Note: the PDK is modified. The flow below ran on IHP SG13G2 with a modified .lib file, in which the cells' delays, pin capacitances and power were randomly rescaled. The results are therefore not those of the original IHP SG13G2. The other PDK files (.lef, .gds, wire RC) are unchanged.

[src/rtl/ps2_scancode_decoder_pkg.sv]
// Shared PS/2 set-2 scancode and key-event constants plus the prefix FSM state type.
// Used by the scancode decoder top and its interface.
package ps2_pkg;
    localparam logic [7:0] SC_BREAK  = 8'hF0;
    localparam logic [7:0] SC_EXT    = 8'hE0;
    localparam logic [7:0] SC_LSHIFT = 8'h12;
    localparam logic [7:0] SC_RSHIFT = 8'h59;
    localparam logic [7:0] SC_CAPS   = 8'h58;
    localparam logic [7:0] SC_BAT_OK = 8'hAA;
    localparam logic [7:0] SC_ACK    = 8'hFA;
    localparam logic [7:0] SC_ECHO   = 8'hEE;
    localparam logic [7:0] SC_RESEND = 8'hFE;

    localparam logic [7:0] EV_UP     = 8'h80;
    localparam logic [7:0] EV_DOWN   = 8'h81;
    localparam logic [7:0] EV_LEFT   = 8'h82;
    localparam logic [7:0] EV_RIGHT  = 8'h83;
    localparam logic [7:0] ASC_CR    = 8'h0D;
    localparam logic [7:0] ASC_BS    = 8'h08;
    localparam logic [7:0] ASC_TAB   = 8'h09;
    localparam logic [7:0] ASC_ESC   = 8'h1B;
    localparam logic [7:0] ASC_SPACE = 8'h20;

    typedef enum logic [1:0] {
        ST_IDLE,
        ST_BRK,
        ST_EXT,
        ST_EXT_BRK
    } pfx_state_t;
endpackage

[src/rtl/ps2_scancode_decoder_if.sv]
// Scancode input, key-event valid/ready output and status bundle of the decoder.
// master = decoder side, slave = keyboard controller / consumer side.
interface ps2_scancode_decoder_if #(
    parameter int FIFO_DEPTH = 8
);
    logic [7:0]                   scan_data;
    logic                         scan_valid;
    logic [7:0]                   key_ascii;
    logic                         key_valid;
    logic                         key_ready;
    logic                         shift_state;
    logic                         caps_state;
    logic [$clog2(FIFO_DEPTH):0]  fifo_count;
    logic                         overflow;

    modport master (
        input  scan_data, scan_valid, key_ready,
        output key_ascii, key_valid, shift_state, caps_state, fifo_count, overflow
    );

    modport slave (
        output scan_data, scan_valid, key_ready,
        input  key_ascii, key_valid, shift_state, caps_state, fifo_count, overflow
    );
endinterface

[src/rtl/ps2_scancode_decoder_key_fifo.sv]
// Show-ahead synchronous FIFO; read data is combinational from the head, 0 when empty.
// Latency 1 clk push->visible; push while full succeeds only if a pop happens on the same edge.
module ps2_key_fifo #(
    parameter int DEPTH = 8,
    parameter int WIDTH = 8
) (
    input  logic                     clock,
    input  logic                     resetn,
    input  logic                     push,
    input  logic [WIDTH-1:0]         push_dat,
    input  logic                     pop,
    output logic [WIDTH-1:0]         pop_dat,
    output logic                     full,
    output logic                     empty,
    output logic [$clog2(DEPTH):0]   count
);
    localparam int AW = $clog2(DEPTH);

    logic [WIDTH-1:0] mem [DEPTH];
    logic [AW-1:0]    wr_ptr;
    logic [AW-1:0]    rd_ptr;
    logic             push_ok;
    logic             pop_ok;

    assign empty   = (count == '0);
    assign full    = (count == DEPTH[AW:0]);
    assign pop_ok  = pop && !empty;
    assign push_ok = push && (!full || pop_ok);
    assign pop_dat = empty ? '0 : mem[rd_ptr];

    always_ff @(posedge clock) begin
        if (push_ok) begin
            mem[wr_ptr] <= push_dat;
        end
    end

    always_ff @(posedge clock) begin
        if (!resetn) begin
            wr_ptr <= '0;
            rd_ptr <= '0;
            count  <= '0;
        end else begin
            if (push_ok) wr_ptr <= wr_ptr + 1'b1;
            if (pop_ok)  rd_ptr <= rd_ptr + 1'b1;
            if (push_ok && !pop_ok)      count <= count + 1'b1;
            else if (pop_ok && !push_ok) count <= count - 1'b1;
        end
    end
endmodule

[src/rtl/ps2_scancode_decoder.sv]
// PS/2 set-2 bytes -> ASCII key events in a FIFO; 2 clk scan->key_valid; key_ready stalls, full FIFO drops + sticky overflow.
// Caps-lock tracking only when PS2_CAPSLOCK_EN is defined.
module ps2_scancode_decoder
    import ps2_pkg::*;
#(
    parameter int FIFO_DEPTH = 8
) (
    input  logic                   clock,
    input  logic                   resetn,
    ps2_scancode_decoder_if.master kb
);
    pfx_state_t state_q, state_d;
    logic       lsh_q, lsh_d, rsh_q, rsh_d;
    logic       caps_q;
    logic       is_make, is_break, is_ext;
    logic [8:0] xl;
    logic       evt_vld_q, evt_vld_d;
    logic [7:0] evt_dat_q;
    logic       overflow_q;
    logic       fifo_full, fifo_empty, pop;

    // Returns {hit, code}; shifted applies only to digits, upper only to letters.
    function automatic logic [8:0] translate(input logic [7:0] code, input logic ext,
                                             input logic upper, input logic shifted);
        logic [7:0] ch;
        logic       hit;
        ch  = 8'h00;
        hit = 1'b1;
        if (ext) begin
            case (code)
                8'h75:   ch = EV_UP;
                8'h72:   ch = EV_DOWN;
                8'h6B:   ch = EV_LEFT;
                8'h74:   ch = EV_RIGHT;
                default: hit = 1'b0;
            endcase
        end else begin
            case (code)
                8'h1C: ch = "a";  8'h32: ch = "b";  8'h21: ch = "c";  8'h23: ch = "d";
                8'h24: ch = "e";  8'h2B: ch = "f";  8'h34: ch = "g";  8'h33: ch = "h";
                8'h43: ch = "i";  8'h3B: ch = "j";  8'h42: ch = "k";  8'h4B: ch = "l";
                8'h3A: ch = "m";  8'h31: ch = "n";  8'h44: ch = "o";  8'h4D: ch = "p";
                8'h15: ch = "q";  8'h2D: ch = "r";  8'h1B: ch = "s";  8'h2C: ch = "t";
                8'h3C: ch = "u";  8'h2A: ch = "v";  8'h1D: ch = "w";  8'h22: ch = "x";
                8'h35: ch = "y";  8'h1A: ch = "z";
                8'h45: ch = "0";  8'h16: ch = "1";  8'h1E: ch = "2";  8'h26: ch = "3";
                8'h25: ch = "4";  8'h2E: ch = "5";  8'h36: ch = "6";  8'h3D: ch = "7";
                8'h3E: ch = "8";  8'h46: ch = "9";
                8'h29: ch = ASC_SPACE;
                8'h5A: ch = ASC_CR;
                8'h66: ch = ASC_BS;
                8'h0D: ch = ASC_TAB;
                8'h76: ch = ASC_ESC;
                SC_BAT_OK, SC_ACK, SC_ECHO, SC_RESEND: hit = 1'b0;
                default: hit = 1'b0;
            endcase
            if (ch >= "a" && ch <= "z") begin
                if (upper) ch = ch - 8'h20;
            end else if (shifted) begin
                case (ch)
                    "0": ch = ")";  "1": ch = "!";  "2": ch = "@";  "3": ch = "#";
                    "4": ch = "$";  "5": ch = "%";  "6": ch = "^";  "7": ch = "&";
                    "8": ch = "*";  "9": ch = "(";
                    default: ;
                endcase
            end
        end
        return {hit, ch};
    endfunction

`ifdef PS2_CAPSLOCK_EN
    logic caps_d;
    always_ff @(posedge clock) begin
        if (!resetn) caps_q <= 1'b0;
        else         caps_q <= caps_d;
    end
`else
    assign caps_q = 1'b0;
`endif

    always_comb begin
        state_d  = state_q;
        lsh_d    = lsh_q;
        rsh_d    = rsh_q;
        is_make  = 1'b0;
        is_break = 1'b0;
        is_ext   = 1'b0;
`ifdef PS2_CAPSLOCK_EN
        caps_d   = caps_q;
`endif
        if (kb.scan_valid) begin
            case (state_q)
                ST_IDLE: begin
                    if (kb.scan_data == SC_BREAK)    state_d = ST_BRK;
                    else if (kb.scan_data == SC_EXT) state_d = ST_EXT;
                    else                             is_make = 1'b1;
                end
                ST_BRK: begin
                    is_break = 1'b1;
                    state_d  = ST_IDLE;
                end
                ST_EXT: begin
                    if (kb.scan_data == SC_BREAK) begin
                        state_d = ST_EXT_BRK;
                    end else begin
                        is_make = 1'b1;
                        is_ext  = 1'b1;
                        state_d = ST_IDLE;
                    end
                end
                ST_EXT_BRK: begin
                    is_break = 1'b1;
                    is_ext   = 1'b1;
                    state_d  = ST_IDLE;
                end
                default: state_d = ST_IDLE;
            endcase
        end

        // Uses pre-edge modifier state; the key that changes it emits nothing.
        xl = translate(kb.scan_data, is_ext, (lsh_q | rsh_q) ^ caps_q, lsh_q | rsh_q);
        evt_vld_d = is_make && xl[8];

        if (is_make && !is_ext) begin
            if (kb.scan_data == SC_LSHIFT) lsh_d = 1'b1;
            if (kb.scan_data == SC_RSHIFT) rsh_d = 1'b1;
`ifdef PS2_CAPSLOCK_EN
            if (kb.scan_data == SC_CAPS)   caps_d = !caps_q;
`endif
        end
        if (is_break && !is_ext) begin
            if (kb.scan_data == SC_LSHIFT) lsh_d = 1'b0;
            if (kb.scan_data == SC_RSHIFT) rsh_d = 1'b0;
        end
    end

    always_ff @(posedge clock) begin
        if (!resetn) begin
            state_q    <= ST_IDLE;
            lsh_q      <= 1'b0;
            rsh_q      <= 1'b0;
            evt_vld_q  <= 1'b0;
            evt_dat_q  <= 8'h00;
            overflow_q <= 1'b0;
        end else begin
            state_q   <= state_d;
            lsh_q     <= lsh_d;
            rsh_q     <= rsh_d;
            evt_vld_q <= evt_vld_d;
            evt_dat_q <= xl[7:0];
            if (evt_vld_q && fifo_full && !pop) overflow_q <= 1'b1;
        end
    end

    assign pop = kb.key_valid && kb.key_ready;

    ps2_key_fifo #(
        .DEPTH (FIFO_DEPTH),
        .WIDTH (8)
    ) u_fifo (
        .clock    (clock),
        .resetn   (resetn),
        .push     (evt_vld_q),
        .push_dat (evt_dat_q),
        .pop      (pop),
        .pop_dat  (kb.key_ascii),
        .full     (fifo_full),
        .empty    (fifo_empty),
        .count    (kb.fifo_count)
    );

    assign kb.key_valid   = !fifo_empty;
    assign kb.shift_state = lsh_q | rsh_q;
    assign kb.caps_state  = caps_q;
    assign kb.overflow    = overflow_q;
endmodule

[src/flat_wrapper.sv]
// flat-port wrapper written by rule: the top's interface ports become plain ports
module ps2_scancode_decoder_flat import ps2_pkg::*;
#(
    parameter int FIFO_DEPTH = 8
)
  (clock, resetn, kb_scan_data, kb_scan_valid, kb_key_ready, kb_key_ascii, kb_key_valid, kb_shift_state, kb_caps_state, kb_fifo_count, kb_overflow);
  ps2_scancode_decoder_if #(.FIFO_DEPTH(FIFO_DEPTH)) kb_i ();
  input  logic clock;
  input  logic resetn;
  input wire logic [$bits(kb_i.scan_data)-1:0] kb_scan_data;
  input wire logic [$bits(kb_i.scan_valid)-1:0] kb_scan_valid;
  input wire logic [$bits(kb_i.key_ready)-1:0] kb_key_ready;
  output wire logic [$bits(kb_i.key_ascii)-1:0] kb_key_ascii;
  output wire logic [$bits(kb_i.key_valid)-1:0] kb_key_valid;
  output wire logic [$bits(kb_i.shift_state)-1:0] kb_shift_state;
  output wire logic [$bits(kb_i.caps_state)-1:0] kb_caps_state;
  output wire logic [$bits(kb_i.fifo_count)-1:0] kb_fifo_count;
  output wire logic [$bits(kb_i.overflow)-1:0] kb_overflow;
  assign kb_i.scan_data = kb_scan_data;
  assign kb_i.scan_valid = kb_scan_valid;
  assign kb_i.key_ready = kb_key_ready;
  assign kb_key_ascii = kb_i.key_ascii;
  assign kb_key_valid = kb_i.key_valid;
  assign kb_shift_state = kb_i.shift_state;
  assign kb_caps_state = kb_i.caps_state;
  assign kb_fifo_count = kb_i.fifo_count;
  assign kb_overflow = kb_i.overflow;
  ps2_scancode_decoder #(.FIFO_DEPTH(FIFO_DEPTH)) u_core (.clock(clock), .resetn(resetn), .kb(kb_i));
endmodule
[config.mk]
export PLATFORM = ihp-sg13g2
export DESIGN_NAME = ps2_scancode_decoder_flat
export DESIGN_NICKNAME = d
export VERILOG_FILES = /design/src/rtl/ps2_scancode_decoder_pkg.sv /design/src/rtl/ps2_scancode_decoder_if.sv /design/src/rtl/ps2_scancode_decoder_key_fifo.sv /design/src/rtl/ps2_scancode_decoder.sv /design/src/flat_wrapper.sv
export SDC_FILE = /design/constraint.sdc
export NUM_CORES = 1
export LEC_CHECK = 0
export BUFFER_PORTS_ARGS = -buffer_cell sg13g2_buf_2
export CAP_MARGIN = 0
export CORE_MARGIN = 30
export CORE_UTILIZATION = 55
export DETAILED_ROUTE_END_ITERATION = 6
export LIB_FILES = /design/modified/sg13g2_stdcell_typ_1p20V_25C.lib
export PLACE_DENSITY = 0.75
export SYNTH_ARGS = -nofsm -noshare
export SYNTH_HDL_FRONTEND = slang
export SYNTH_SLANG_ARGS = --single-unit
export TNS_END_PERCENT = 100
[constraint.sdc]
create_clock -name clock -period 1.66 [get_ports clock]
set_input_delay 0.249 -clock clock [delete_from_list [all_inputs] [get_ports clock]]
set_output_delay 0.249 -clock clock [all_outputs]
set_load 0.1 [all_outputs]
[ihp-sg13g2_excerpts/config.mk]
# Excerpt of ihp-sg13g2/config.mk
# A value set with ?= is a default, which the design's own settings replace.
export DONT_USE_CELLS += \
sg13g2_lgcp_1 \
sg13g2_sighold \
sg13g2_slgcp_1 \
sg13g2_dfrbp_2
export IO_PLACER_V ?= Metal2
export IO_PLACER_H ?= Metal3
export CORE_MARGIN ?= 17.5
export PLACE_DENSITY ?= 0.65
export MIN_ROUTING_LAYER    ?= Metal2
export MAX_ROUTING_LAYER    ?= Metal5
[ihp-sg13g2_excerpts/tech.lef]
# Excerpt of ihp-sg13g2/lef/sg13g2_tech.lef
LAYER Metal2
  TYPE ROUTING ;
  DIRECTION VERTICAL ;
  PITCH 0.48 ;
  WIDTH 0.20 ;
END Metal2
LAYER Metal3
  TYPE ROUTING ;
  DIRECTION HORIZONTAL ;
  PITCH 0.42 ;
  WIDTH 0.20 ;
END Metal3
LAYER Metal4
  TYPE ROUTING ;
  DIRECTION VERTICAL ;
  PITCH 0.48 ;
  WIDTH 0.20 ;
END Metal4
LAYER Metal5
  TYPE ROUTING ;
  DIRECTION HORIZONTAL ;
  PITCH 0.42 ;
  WIDTH 0.20 ;
END Metal5
# Excerpt of ihp-sg13g2/lef/sg13g2_stdcell.lef
SITE CoreSite
  CLASS CORE ;
  SIZE 0.48 BY 3.78 ;
END CoreSite
[ihp-sg13g2_excerpts/setRC.tcl]
# Excerpt of ihp-sg13g2/setRC.tcl
# kohm/um and pF/um, for estimates until the routed wires are extracted.
set_layer_rc -layer Metal2 -resistance 2.53519E-03 -capacitance 1.69121E-04
set_layer_rc -layer Metal3 -resistance 1.54329E-03 -capacitance 1.82832E-04
set_layer_rc -layer Metal4 -resistance 6.31424E-04 -capacitance 1.66454E-04
set_layer_rc -layer Metal5 -resistance 6.84051E-04 -capacitance 8.57431E-05
set_wire_rc -signal -resistance 2.07259E-03 -capacitance 1.73072E-04
set_wire_rc -clock -resistance 2.48603E-03 -capacitance 1.44812E-04
[ihp-sg13g2_excerpts/modified/cells.lib]
/* modified .lib (not the original values) */
/* Excerpt of the modified library that the flow read. It holds, for a selection of cell families,
   the type with the most instances after synthesis of run 1. It also covers part of the worst setup
   path after synthesis of run 1. Delay tables are given for some arcs of that path, cut to the rows
   and columns near its slews and loads. Where several tables fit an arc's edges, the slowest sets
   its delay; tables that set no delay on this path are left out. The other tables are samples, cut
   to their first index points. Everything else is left out. */
/* /design/modified/sg13g2_stdcell_typ_1p20V_25C.lib (modified) */
library (sg13g2_stdcell_typ_1p20V_25C) {
  delay_model : table_lookup;
  capacitive_load_unit (1,pf);
  leakage_power_unit : "1pW";
  time_unit : "1ns";
  voltage_unit : "1V";
  nom_voltage : 1.2;
  power_lut_template (POWER_7x7ds1) {
    variable_1 : input_transition_time;
    variable_2 : total_output_net_capacitance;
  }
  lu_table_template (TIMING_DELAY_7x7ds1) {
    variable_1 : input_net_transition;
    variable_2 : total_output_net_capacitance;
  }
  power_lut_template (passive_POWER_7x1ds1) {
    variable_1 : input_transition_time;
  }
  cell (sg13g2_a21oi_1) {
    area : 9.072;
    cell_leakage_power : 90.4368;
    pin (Y) {
      direction : "output";
      function : "!((A1*A2)+B1)";
      timing () {
        related_pin : "A2";
        timing_sense : negative_unate;
        timing_type : combinational;
        cell_rise (TIMING_DELAY_7x7ds1) {
          index_1 ("0.0186, 0.0966");
          index_2 ("0.0648, 0.108");
          values ( \
            "0.44752, 0.709635", \
            "0.48246, 0.744983" \
          );
        }
      }
    }
    pin (A1) {
      direction : "input";
      capacitance : 0.00265225;
      rise_capacitance : 0.00262761;
      fall_capacitance : 0.00267689;
    }
    pin (A2) {
      direction : "input";
      capacitance : 0.00268355;
      rise_capacitance : 0.00272432;
      fall_capacitance : 0.00264278;
    }
    pin (B1) {
      direction : "input";
      capacitance : 0.0025329;
      rise_capacitance : 0.00259494;
      fall_capacitance : 0.00247086;
    }
  }
  cell (sg13g2_and2_1) {
    area : 9.072;
    cell_leakage_power : 101.831;
    pin (X) {
      direction : "output";
      function : "(A*B)";
      timing () {
        related_pin : "A";
        timing_sense : positive_unate;
        timing_type : combinational;
        cell_rise (TIMING_DELAY_7x7ds1) {
          index_1 ("0.0186, 0.0966");
          index_2 ("0.001, 0.0234");
          values ( \
            "0.0629826, 0.128328", \
            "0.0935628, 0.159833" \
          );
        }
      }
    }
    pin (A) {
      direction : "input";
      capacitance : 0.00246628;
      rise_capacitance : 0.00246804;
      fall_capacitance : 0.00246452;
    }
    pin (B) {
      direction : "input";
      capacitance : 0.00246004;
      rise_capacitance : 0.00251181;
      fall_capacitance : 0.00240826;
    }
  }
  cell (sg13g2_buf_1) {
    area : 7.2576;
    cell_leakage_power : 116.936;
    pin (X) {
      direction : "output";
      function : "A";
      timing () {
        related_pin : "A";
        timing_sense : positive_unate;
        timing_type : combinational;
        cell_rise (TIMING_DELAY_7x7ds1) {
          index_1 ("0.0186, 0.0966, 0.174");
          index_2 ("0.0234, 0.039, 0.0648, 0.108");
          values ( \
            "0.101477, 0.139824, 0.203121, 0.308853", \
            "0.131321, 0.16973, 0.232927, 0.338821", \
            "0.150286, 0.188622, 0.251926, 0.357678" \
          );
        }
      }
    }
    pin (A) {
      direction : "input";
      capacitance : 0.00169754;
      rise_capacitance : 0.00171955;
      fall_capacitance : 0.00167554;
    }
  }
  cell (sg13g2_dfrbpq_1) {
    area : 48.9888;
    cell_leakage_power : 280.784;
    pin (Q) {
      direction : "output";
      function : "IQ";
      timing () {
        related_pin : "CLK";
        timing_sense : non_unate;
        timing_type : rising_edge;
        cell_rise (TIMING_DELAY_7x7ds1) {
          index_1 ("0.0186, 0.0966");
          index_2 ("0.001, 0.0234, 0.039");
          values ( \
            "0.106292, 0.150658, 0.180113", \
            "0.13184, 0.176597, 0.206131" \
          );
        }
      }
    }
    pin (CLK) {
      direction : "input";
      capacitance : 0.00229883;
      rise_capacitance : 0.00246456;
      fall_capacitance : 0.00210549;
      internal_power () {
        rise_power (passive_POWER_7x1ds1) {
          index_1 ("0.0186, 0.0966, 0.174");
          values ( \
            "0.0109363, 0.0105539, 0.01058" \
          );
        }
      }
    }
    pin (D) {
      direction : "input";
      capacitance : 0.00117828;
      rise_capacitance : 0.00116991;
      fall_capacitance : 0.00118667;
    }
    pin (RESET_B) {
      direction : "input";
      capacitance : 0.00422193;
      rise_capacitance : 0.00423017;
      fall_capacitance : 0.00421506;
    }
    ff (IQ,IQN) {
      clear : "RESET_B'";
      clocked_on : "CLK";
      next_state : "D";
    }
  }
  cell (sg13g2_inv_1) {
    area : 5.4432;
    cell_leakage_power : 54.1828;
    pin (Y) {
      direction : "output";
      function : "!(A)";
      timing () {
        related_pin : "A";
        timing_sense : negative_unate;
        timing_type : combinational;
        cell_rise (TIMING_DELAY_7x7ds1) {
          index_1 ("0.0186, 0.0966");
          index_2 ("0.001, 0.0234, 0.039");
          values ( \
            "0.0164518, 0.0679175, 0.10251", \
            "0.0318667, 0.101903, 0.137874" \
          );
        }
      }
    }
    pin (A) {
      direction : "input";
      capacitance : 0.00226529;
      rise_capacitance : 0.00230617;
      fall_capacitance : 0.00222441;
    }
  }
  cell (sg13g2_mux2_1) {
    area : 18.144;
    cell_leakage_power : 147.803;
    pin (X) {
      direction : "output";
      function : "(!S*A0)+(S*A1)";
      internal_power () {
        related_pin : "S";
        rise_power (POWER_7x7ds1) {
          index_1 ("0.0186, 0.0966");
          index_2 ("0.001, 0.0234");
          values ( \
            "0.0109829, 0.0114434", \
            "0.0108724, 0.0113095" \
          );
        }
      }
    }
    pin (A0) {
      direction : "input";
      capacitance : 0.0020298;
      rise_capacitance : 0.0020608;
      fall_capacitance : 0.0019988;
    }
    pin (A1) {
      direction : "input";
      capacitance : 0.00210577;
      rise_capacitance : 0.00213664;
      fall_capacitance : 0.00207489;
    }
    pin (S) {
      direction : "input";
      capacitance : 0.00368673;
      rise_capacitance : 0.00372051;
      fall_capacitance : 0.00365294;
    }
  }
  cell (sg13g2_mux4_1) {
    area : 38.1024;
    pin (X) {
      direction : "output";
      function : "(A0*(!S0*!S1))+(A1*(S0*!S1))+(A2*(!S0*S1))+(A3*(S0*S1))";
      timing () {
        related_pin : "S0";
        timing_sense : positive_unate;
        timing_type : combinational;
        when : "(!A2 * A3 * S1)";
        cell_rise (TIMING_DELAY_7x7ds1) {
          index_1 ("0.0966, 0.174, 0.3294, 0.6408");
          index_2 ("0.001, 0.0234");
          values ( \
            "0.117378, 0.177263", \
            "0.138797, 0.199862", \
            "0.170883, 0.234884", \
            "0.217783, 0.287528" \
          );
        }
      }
    }
    pin (A0) {
      direction : "input";
      capacitance : 0.00203115;
      rise_capacitance : 0.00206289;
      fall_capacitance : 0.00199941;
    }
    pin (A1) {
      direction : "input";
      capacitance : 0.00201461;
      rise_capacitance : 0.0020444;
      fall_capacitance : 0.00198483;
    }
    pin (A2) {
      direction : "input";
      capacitance : 0.00203017;
      rise_capacitance : 0.00206064;
      fall_capacitance : 0.00199969;
    }
    pin (A3) {
      direction : "input";
      capacitance : 0.00207525;
      rise_capacitance : 0.00210487;
      fall_capacitance : 0.00204562;
    }
    pin (S0) {
      direction : "input";
      capacitance : 0.00602161;
      rise_capacitance : 0.00717638;
      fall_capacitance : 0.00486684;
    }
    pin (S1) {
      direction : "input";
      capacitance : 0.00366318;
      rise_capacitance : 0.00370351;
      fall_capacitance : 0.00362284;
    }
  }
  cell (sg13g2_nand2_1) {
    area : 7.2576;
    cell_leakage_power : 46.31;
    pin (Y) {
      direction : "output";
      function : "!(A*B)";
    }
    pin (A) {
      direction : "input";
      capacitance : 0.00251076;
      rise_capacitance : 0.00254705;
      fall_capacitance : 0.00247447;
    }
    pin (B) {
      direction : "input";
      capacitance : 0.00259096;
      rise_capacitance : 0.00269355;
      fall_capacitance : 0.00248837;
    }
  }
  cell (sg13g2_nand2b_1) {
    area : 9.072;
    pin (Y) {
      direction : "output";
      function : "!(!A_N*B)";
      timing () {
        related_pin : "B";
        timing_sense : negative_unate;
        timing_type : combinational;
        cell_fall (TIMING_DELAY_7x7ds1) {
          index_1 ("0.0186, 0.0966");
          index_2 ("0.001, 0.0234, 0.039");
          values ( \
            "0.0465621, 0.162982, 0.241648", \
            "0.075238, 0.206598, 0.286402" \
          );
        }
      }
    }
    pin (A_N) {
      direction : "input";
      capacitance : 0.0019507;
      rise_capacitance : 0.00197673;
      fall_capacitance : 0.00192467;
    }
    pin (B) {
      direction : "input";
      capacitance : 0.00263207;
      rise_capacitance : 0.00273503;
      fall_capacitance : 0.00252912;
    }
  }
  cell (sg13g2_nor2_1) {
    area : 7.2576;
    cell_leakage_power : 63.0219;
    pin (Y) {
      direction : "output";
      function : "!(A+B)";
      timing () {
        related_pin : "A";
        timing_sense : negative_unate;
        timing_type : combinational;
        cell_rise (TIMING_DELAY_7x7ds1) {
          index_1 ("0.0186, 0.0966");
          index_2 ("0.001, 0.0234, 0.039");
          values ( \
            "0.0293635, 0.121042, 0.183887", \
            "0.0459274, 0.142828, 0.205885" \
          );
        }
      }
    }
    pin (A) {
      direction : "input";
      capacitance : 0.00246295;
      rise_capacitance : 0.00243987;
      fall_capacitance : 0.00248604;
    }
    pin (B) {
      direction : "input";
      capacitance : 0.00236444;
      rise_capacitance : 0.00242414;
      fall_capacitance : 0.00230473;
    }
  }
  cell (sg13g2_o21ai_1) {
    area : 9.072;
    cell_leakage_power : 129.173;
    pin (Y) {
      direction : "output";
      function : "!((A1+A2)*B1)";
      timing () {
        related_pin : "A1";
        timing_sense : negative_unate;
        timing_type : combinational;
        cell_rise (TIMING_DELAY_7x7ds1) {
          index_1 ("0.0186, 0.0966");
          index_2 ("0.001, 0.0234, 0.039");
          values ( \
            "0.0641678, 0.214682, 0.317745", \
            "0.0915344, 0.245791, 0.349125" \
          );
        }
      }
      internal_power () {
        related_pin : "B1";
        rise_power (POWER_7x7ds1) {
          index_1 ("0.0186, 0.0966");
          index_2 ("0.001, 0.0234");
          values ( \
            "0.00148448, 0.00193465", \
            "0.00135005, 0.00172776" \
          );
        }
      }
    }
    pin (A1) {
      direction : "input";
      capacitance : 0.00232637;
      rise_capacitance : 0.00239028;
      fall_capacitance : 0.00226245;
    }
    pin (A2) {
      direction : "input";
      capacitance : 0.00230501;
      rise_capacitance : 0.002434;
      fall_capacitance : 0.00217603;
    }
    pin (B1) {
      direction : "input";
      capacitance : 0.00221464;
      rise_capacitance : 0.00227674;
      fall_capacitance : 0.00215255;
    }
  }
  cell (sg13g2_or2_1) {
    area : 9.072;
    cell_leakage_power : 66.6391;
    pin (X) {
      direction : "output";
      function : "(A+B)";
      timing () {
        related_pin : "A";
        timing_sense : positive_unate;
        timing_type : combinational;
        cell_rise (TIMING_DELAY_7x7ds1) {
          index_1 ("0.0186, 0.0966, 0.174");
          index_2 ("0.001, 0.0234");
          values ( \
            "0.0580577, 0.126011", \
            "0.0963363, 0.164829", \
            "0.121022, 0.19041" \
          );
        }
      }
    }
    pin (A) {
      direction : "input";
      capacitance : 0.00167875;
      rise_capacitance : 0.00167232;
      fall_capacitance : 0.00168517;
    }
    pin (B) {
      direction : "input";
      capacitance : 0.00156204;
      rise_capacitance : 0.00159729;
      fall_capacitance : 0.00152678;
    }
  }
  cell (sg13g2_tiehi) {
    area : 7.2576;
    cell_leakage_power : 50.5175;
    pin (L_HI) {
      direction : "output";
      function : "1";
    }
  }
  cell (sg13g2_xnor2_1) {
    area : 14.5152;
    cell_leakage_power : 163.604;
    pin (Y) {
      direction : "output";
      function : "!(A^B)";
      timing () {
        related_pin : "A";
        timing_sense : non_unate;
        timing_type : combinational;
        cell_rise (TIMING_DELAY_7x7ds1) {
          index_1 ("0.0186, 0.0966");
          index_2 ("0.001, 0.0234");
          values ( \
            "0.0391652, 0.134219", \
            "0.0589952, 0.15738" \
          );
        }
      }
    }
    pin (A) {
      direction : "input";
      capacitance : 0.00562179;
      rise_capacitance : 0.00565498;
      fall_capacitance : 0.0055886;
    }
    pin (B) {
      direction : "input";
      capacitance : 0.00508831;
      rise_capacitance : 0.00510961;
      fall_capacitance : 0.00506701;
    }
  }
}
# results with the modified .lib
-- The excerpt's cells in the synthesized netlist of run 1
- cells by type (cell type ; count ; area of all instances (µm²)):
    dfrbpq_1 ; 91 ; 4458.0
    mux2_1 ; 66 ; 1197.5
    buf_1 ; 39 ; 283.0
    nand2_1 ; 39 ; 283.0
    o21ai_1 ; 36 ; 326.6
    nor2_1 ; 36 ; 261.3
    a21oi_1 ; 29 ; 263.1
    nand2b_1 ; 21 ; 190.5
    and2_1 ; 17 ; 154.2
    mux4_1 ; 16 ; 609.6
    inv_1 ; 13 ; 70.8
    xnor2_1 ; 7 ; 101.6
    or2_1 ; 4 ; 36.3
    tiehi ; 1 ; 7.3
    types not in the excerpt (24) ; 144 ; 1734.2
    total ; 559 ; 9977.0

-- Cell delays on the worst setup path before layout of run 1
No wires, ideal clock.
- path type: flip-flop to output port
- launch clock arrival: 0.0000 ns
- arcs (cell type ; timing arc ; transitions ; input slew (ns) ; output load (pF) ; cell delay (ns)):
    dfrbpq_1 ; CLK -> Q ; rise -> rise ; 0.0000 ; 0.0017 ; 0.1016
    buf_1 ; A -> X ; rise -> rise ; 0.0136 ; 0.0448 ; 0.1521
    buf_1 ; A -> X ; rise -> rise ; 0.1671 ; 0.0718 ; 0.2673
    mux4_1 ; S0 -> X ; rise -> rise ; 0.2632 ; 0.0027 ; 0.1621
    nand2b_1 ; B -> Y ; rise -> fall ; 0.0292 ; 0.0026 ; 0.0591
    a21oi_1 ; A2 -> Y ; fall -> rise ; 0.0403 ; 0.1000 ; 0.6709
- arrival time: 1.4131 ns
- required time: 1.4110 ns
- slack: -0.0021 ns

# results with the modified .lib
==> impl_metrics.py, run 1 <==
metrics = {
    "cts": {
        "cts.sinks": 91,
        "cts_resized": 0,
        "clockRootBuffer": "buf_4",
        "cts_buffer_depth": 2,
        "post_cts.repair.setup_buffers": 0,
        "cts_tree": "done",
        "path_clk_slew_ps": 30,
        "hold_buffers": 0,
        "cts_buffers": 17,
        "clk_latency_ps": 250,
        "h-tree-depth": 4,
    },
    "timing": {
        "relSlewSlack_pct": 83.7,
        "fmax_mhz": 677,
        "worst_pin_slew_ps": 408,
        "skew_ps": 4.34,
        "finalSetupViolations": 0,
        "drv_fanout": 1,
        "fin_tns_setup_ps": 0,
        "rsz0062_at_grt": "no",
        "hold_viol": 0,
        "period_share_pct": 89.0,
        "drv_slew": 0,
        "min_period_ps": 1480,
    },
    "layout": {
        "register_area_um2": 4460,
        "multi_input_area_um2": 4820,
        "fillers": 885,
        "design_area_um2": 11000,
        "antenna_cells": 0,
        "layout.nets": 696,
        "final_util_pct": 62.1,
        "area_delta_synth_final_pct": 10.6,
        "layout-drive-gt1-share_pct": 8.73,
    },
    "floorplanning": {
        "fp.dieH_um": 195,
        "taps": 0,
        "row_count": 35,
        "dieArea_um2": 37900,
        "die_w_um": 195,
        "start_util_pct": 56.1,
        "core_um2": 17800,
        "ios": 28,
    },
    "yosys": {
        "synthTopCellsByArea": "dfrbpq_1 (45%), mux2_1 (12%), mux4_1 (6.1%)",
        "syn-cell-area_um2": 9980,
        "ys_warn_count": 1,
        "ys_ff_latch": 91,
        "yosysMostFrequentCell": "dfrbpq_1",
        "avgSynthCellArea_um2": 17.8,
        "yosys.cell_types.count": 38,
        "synthTopCellsByCount": "dfrbpq_1 (91), mux2_1 (66), buf_1 (39), nand2_1 (39)",
        "netlist.area_leader.share_pct": 44.7,
        "syn_inst": 559,
        "ys.flop_type": "dfrbpq_1",
        "ys_seq_area_share_pct": 44.7,
        "yosys.area.top_type": "dfrbpq_1",
    },
    "placed_design": {
        "routabilityCongestion": 0.531,
        "portBuffers": 26,
        "hpwl_mm": 14.4,
        "place_area_um2": 10600,
    },
    "global_routing": {
        "grt_pass1_vias": 4547,
        "grt_usage_pct": 6.54,
        "grt_pass1_wl_mm": 29.6,
        "antenna_found_initial": 0,
        "grt_start_max_net_pins": 17,
        "grt_overflow_total": 0,
    },
    "routing": {
        "via_count": 4536,
        "detail-route-antenna-nets": 0,
        "firstDrtPassIters": 5,
        "wl_per_cell_um": 27.0,
        "drc": 0,
        "drt_iter0_drc": 341,
        "vias_per_cell": 6.60,
        "wirelength_mm": 18.5,
    },
    "power_and_ir_drop": {
        "power_density_nw_per_um2": 425,
        "vdd_drop_max_mv": 9.17,
        "p_leak_nw": 398,
        "total_power_mw": 4.69,
    },
    "setup_path": {
        "crit_buf_inv": 2,
        "crit_required_ps": 1410,
        "crit_family": "buffers and inverters",
        "max_stage_delay_ps": 230,
        "endpoint_kind": "primary output",
        "critical_path_peak_fanout": 7,
        "cp-start-kind": "flop",
        "crit_path_top_delay_cell": "dfrbpq_1",
        "cp_cell_sequence": "buf_1 > mux4_1 > nand2b_1 > a21oi_1 > buf_2",
        "crit_arrival_ps": 1230,
        "crit_type": "flop to primary output",
    },
    "hold_path": {
        "worst_hold_path_type": "input port to flop",
    },
    "run_status": {
        "status": "complete, but fails checks",
        "violations": "max-fanout violations",
    },
    "job": {
        "maxCapViolations": 0,
    },
}
[report_power, final]
part	total [mW]	switching, mW	internal (mW)
sequential	2.99	0.0145	2.98
combinational	0.293	0.168	0.125
clock	1.40	0.473	0.928
total	4.69	0.655	4.03
[registers in the layout, summed over array words and instances, names as in the netlist, 2 cells and up, named ones only]
signal                count
u_core.evt_dat_q          8
u_core.state_q            2
u_core.u_fifo.count       4
u_core.u_fifo.mem        64
u_core.u_fifo.rd_ptr      3
u_core.u_fifo.wr_ptr      3
[cell families after synthesis]
logic type	Yosys count	synth area share, %
DFF	91	44.7
other	2	0.145
muxes	82	18.1
buffers and inverters	73	7.02
and+or+nand+nor	213	19.8
xor gates and xnor gates	9	1.31
AOI/OAI and AO/OA	89	8.96
[metrics by stage]
stage	hold WS (ps)	setup WS (ps)	std cells
3_3_place_gp	198	142	665
4_1_cts	153	157	687
6_report	168	182	687
5_1_grt	149	57.5	687
3_5_place_dp	202	106	665
2_1_floorplan	183	5.70	649
[metal layers]
| layer | global-route usage, % | vias to the layer above | wire (um) |
|---|---|---|---|
| Metal5 | 0 | - | 40 |
| Metal4 | 0.424 | 14 | 1290 |
| Metal3 | 9.96 | 262 | 7810 |
| Metal2 | 16.6 | 2048 | 9390 |
| Metal1 | - | 2212 | - |
[final timing paths]
check	startpoint	slack, ps	depth (start not counted)	endpoint
worst min-delay path	resetn	170	3	u_core.rsh_q
worst min register to register	u_core.lsh_q	210	2	u_core.lsh_q
worst max register to register	u_core.u_fifo.count[1]	410	7	u_core.u_fifo.mem[3][0]
worst max-delay path	flop	180	5	kb_key_ascii[7]
[final cells by class]
| cell class | count | area share (%) |
|---|---|---|
| clock buffers | 17 | 3.55 |
| clock inverters | 5 | 0.247 |
| inverters | 13 | 0.641 |
| multi-input cells | 393 | 43.6 |
| flip-flops and latches | 91 | 40.4 |
| tie cells | 92 | 6.05 |
| repair buffers | 76 | 5.49 |
[worst min-delay path, stage by stage]
cell and delay [ps]:
buf_2 80, o21ai_1 40, nor2_1 20
[cell usage in the layout (no fill, tap or decap), drive strengths merged, types with 12 or more instances in the layout]
cell type,n
mux2,66
nand4,14
nand3,14
buf,93
tiehi,91
inv,18
nor2b,18
and2,17
nand2b,25
nor2,38
nand2,40
dfrbpq,91
nor4,12
a21oi,29
o21ai,36
mux4,16
nor3,15
Power figures use the tool's default switching activity.
==> inputs of run 2 (changes only) <==
--- a/config.mk
+++ b/config.mk
@@ -11,7 +11,7 @@
 export CORE_UTILIZATION = 55
 export DETAILED_ROUTE_END_ITERATION = 6
 export LIB_FILES = /design/modified/sg13g2_stdcell_typ_1p20V_25C.lib
-export PLACE_DENSITY = 0.75
+export PLACE_DENSITY = 0.78
 export SYNTH_ARGS = -nofsm -noshare
 export SYNTH_HDL_FRONTEND = slang
 export SYNTH_SLANG_ARGS = --single-unit
==> constraint.sdc (replaced) <==
create_clock -name clock -period 1.3 [get_ports clock]
set_input_delay 0.195 -clock clock [delete_from_list [all_inputs] [get_ports clock]]
set_output_delay 0.195 -clock clock [all_outputs]
set_load 0.1 [all_outputs]
# results with the modified .lib
==> run 2 against run 1 <==
- the flow still finishes with violations (max-fanout violations)
- clock power grew 27%
- global-route usage increased by 0.18 points
- sequential power up 28%
- largest power group unchanged
==> impl_metrics.py, run 2 (same netlist as run 1, synthesis figures left out) <==
metrics = {
    "cts": {
        "clockRootBuffer": "buf_4",
        "hold_buffers": 0,
        "cts_buffers": 17,
        "clk_latency_ps": 260,
        "path_clk_slew_ps": 30,
        "h-tree-depth": 4,
        "cts.sinks": 91,
        "cts_buffer_depth": 2,
        "cts_tree": "done",
    },
    "job": {
        "maxCapViolations": 0,
    },
    "floorplanning": {
        "core_um2": 17800,
        "fp.dieH_um": 195,
        "dieArea_um2": 37900,
        "start_util_pct": 56.1,
        "row_count": 35,
        "taps": 0,
        "ios": 28,
        "die_w_um": 195,
    },
    "setup_path": {
        "cp-start-kind": "flop",
        "crit_required_ps": 1110,
        "endpoint_kind": "primary output",
        "critical_path_peak_fanout": 6,
        "crit_type": "flop to primary output",
        "crit_arrival_ps": 1020,
    },
    "layout": {
        "reg_top3": "u_core.u_fifo.mem x64, u_core.evt_dat_q x8, u_core.u_fifo.count x4",
        "antenna_cells": 0,
        "layout.nets": 781,
        "area_delta_synth_final_pct": 18.2,
        "finalNonFillerCells": 772,
        "largest-register": "u_core.u_fifo.mem",
        "largest_reg_flops": 64,
        "final_common_cell": "buf_1",
        "layout_common_cells": "buf_1 (116), tiehi (91), dfrbpq_1 (90)",
        "layout-drive-gt1-share_pct": 10.9,
    },
    "timing": {
        "timing.hold.ws_ps": 85.1,
        "worst_pin_slew_ps": 259,
        "fmax_mhz": 823,
        "relSlewSlack_pct": 89.7,
        "min_period_ps": 1210,
        "finalSetupViolations": 0,
        "drv_fanout": 1,
        "skew_ps": 3.29,
        "period_share_pct": 93.4,
        "hold_viol": 0,
        "drv_slew": 0,
        "rsz0062_at_grt": "no",
    },
    "routing": {
        "drt_iter0_drc": 426,
        "detail-route-antenna-nets": 0,
        "wl_per_cell_um": 24.7,
        "drc": 0,
        "wirelength_mm": 19.1,
        "via_count": 4729,
        "firstDrtPassIters": 4,
        "vias_per_cell": 6.13,
    },
    "placed_design": {
        "portBuffers": 26,
        "routabilityCongestion": 0.487,
        "hpwl_mm": 15.0,
        "place_inst": 748,
    },
    "power_and_ir_drop": {
        "p_leak_nw": 360,
        "total_power_mw": 6.04,
        "vdd_drop_max_mv": 12.6,
        "power_density_nw_per_um2": 512,
    },
    "run_status": {
        "violations": "max-fanout violations",
        "status": "complete, but fails checks",
    },
    "global_routing": {
        "grt_pass1_vias": 4754,
        "grt_pass1_wl_mm": 30.5,
        "grt_usage_pct": 6.72,
        "grt_overflow_total": 0,
        "grt_start_max_net_pins": 17,
        "antenna_found_initial": 0,
    },
    "hold_path": {
        "worst_hold_path_type": "input port to flop",
    },
}
-- run 2: cell type report --
class / instances / area [um^2]
fillers: 870 / 5990
repair buffers: 161 / 1320
tie cells: 92 / 668
inverters: 13 / 76.2
clock inverters: 5 / 27.2
multi-input cells: 393 / 4850
clock buffers: 17 / 392
flip-flops and latches: 91 / 4460
-- run 2: timing repair --
action,4_1_cts,5_1_grt
endpoints found under the setup margin,8,16
gates resized for setup,12,4
pin swaps,0,1
setup buffers,0,2
-- run 2: metal layers --
metal / global-route usage, % / vias up / wire length (um) / share of wire [%]
Metal1: - / 2390 / - / -
Metal2: 17.9 / 2127 / 10000 / 52
Metal3: 9.71 / 212 / 7640 / 40
Metal4: 0.252 / 0 / 1420 / 7.5
Metal5: 0 / - / 0 / 0
-- run 2: final timing paths --
check | start | end | slack (ps) | depth (start not counted)
setup / recovery | flop | kb_key_ascii[0] | 90 | 5
hold reg to reg | u_core.rsh_q | u_core.rsh_q | 200 | 2
hold / removal | resetn | u_core.u_fifo.count[1] | 90 | 2
setup reg to reg | u_core.u_fifo.count[1] | u_core.u_fifo.mem[7][4] | 180 | 8
-- run 2: power by group --
group	total, mW	switching, mW	internal [mW]
Clock	1.78	0.598	1.19
Combinational	0.433	0.228	0.205
Sequential	3.82	0.0194	3.80
Total	6.04	0.845	5.19
-- run 2: per-stage QoR --
step / util [%] / cell area [um^2] / setup WS, ps / TNS, ps
floorplan: - / 10700 / -9.36 / -74.9
global placement: 63.4 / 11300 / -39.7 / -158
detailed placement: 63.4 / 11300 / -77.7 / -327
CTS: 66.1 / 11800 / 1.80 / 0
global route: 66.3 / 11800 / 6.52 / 0
finish: 66.3 / 11800 / 85.6 / 0
-- run 2: worst max-delay path, stage by stage, from the launching register on --
cell      delay, ps
dfrbpq_2        180
buf_4           140
mux4_1          110
nand2b_1         80
a21oi_2          80
buf_4           150
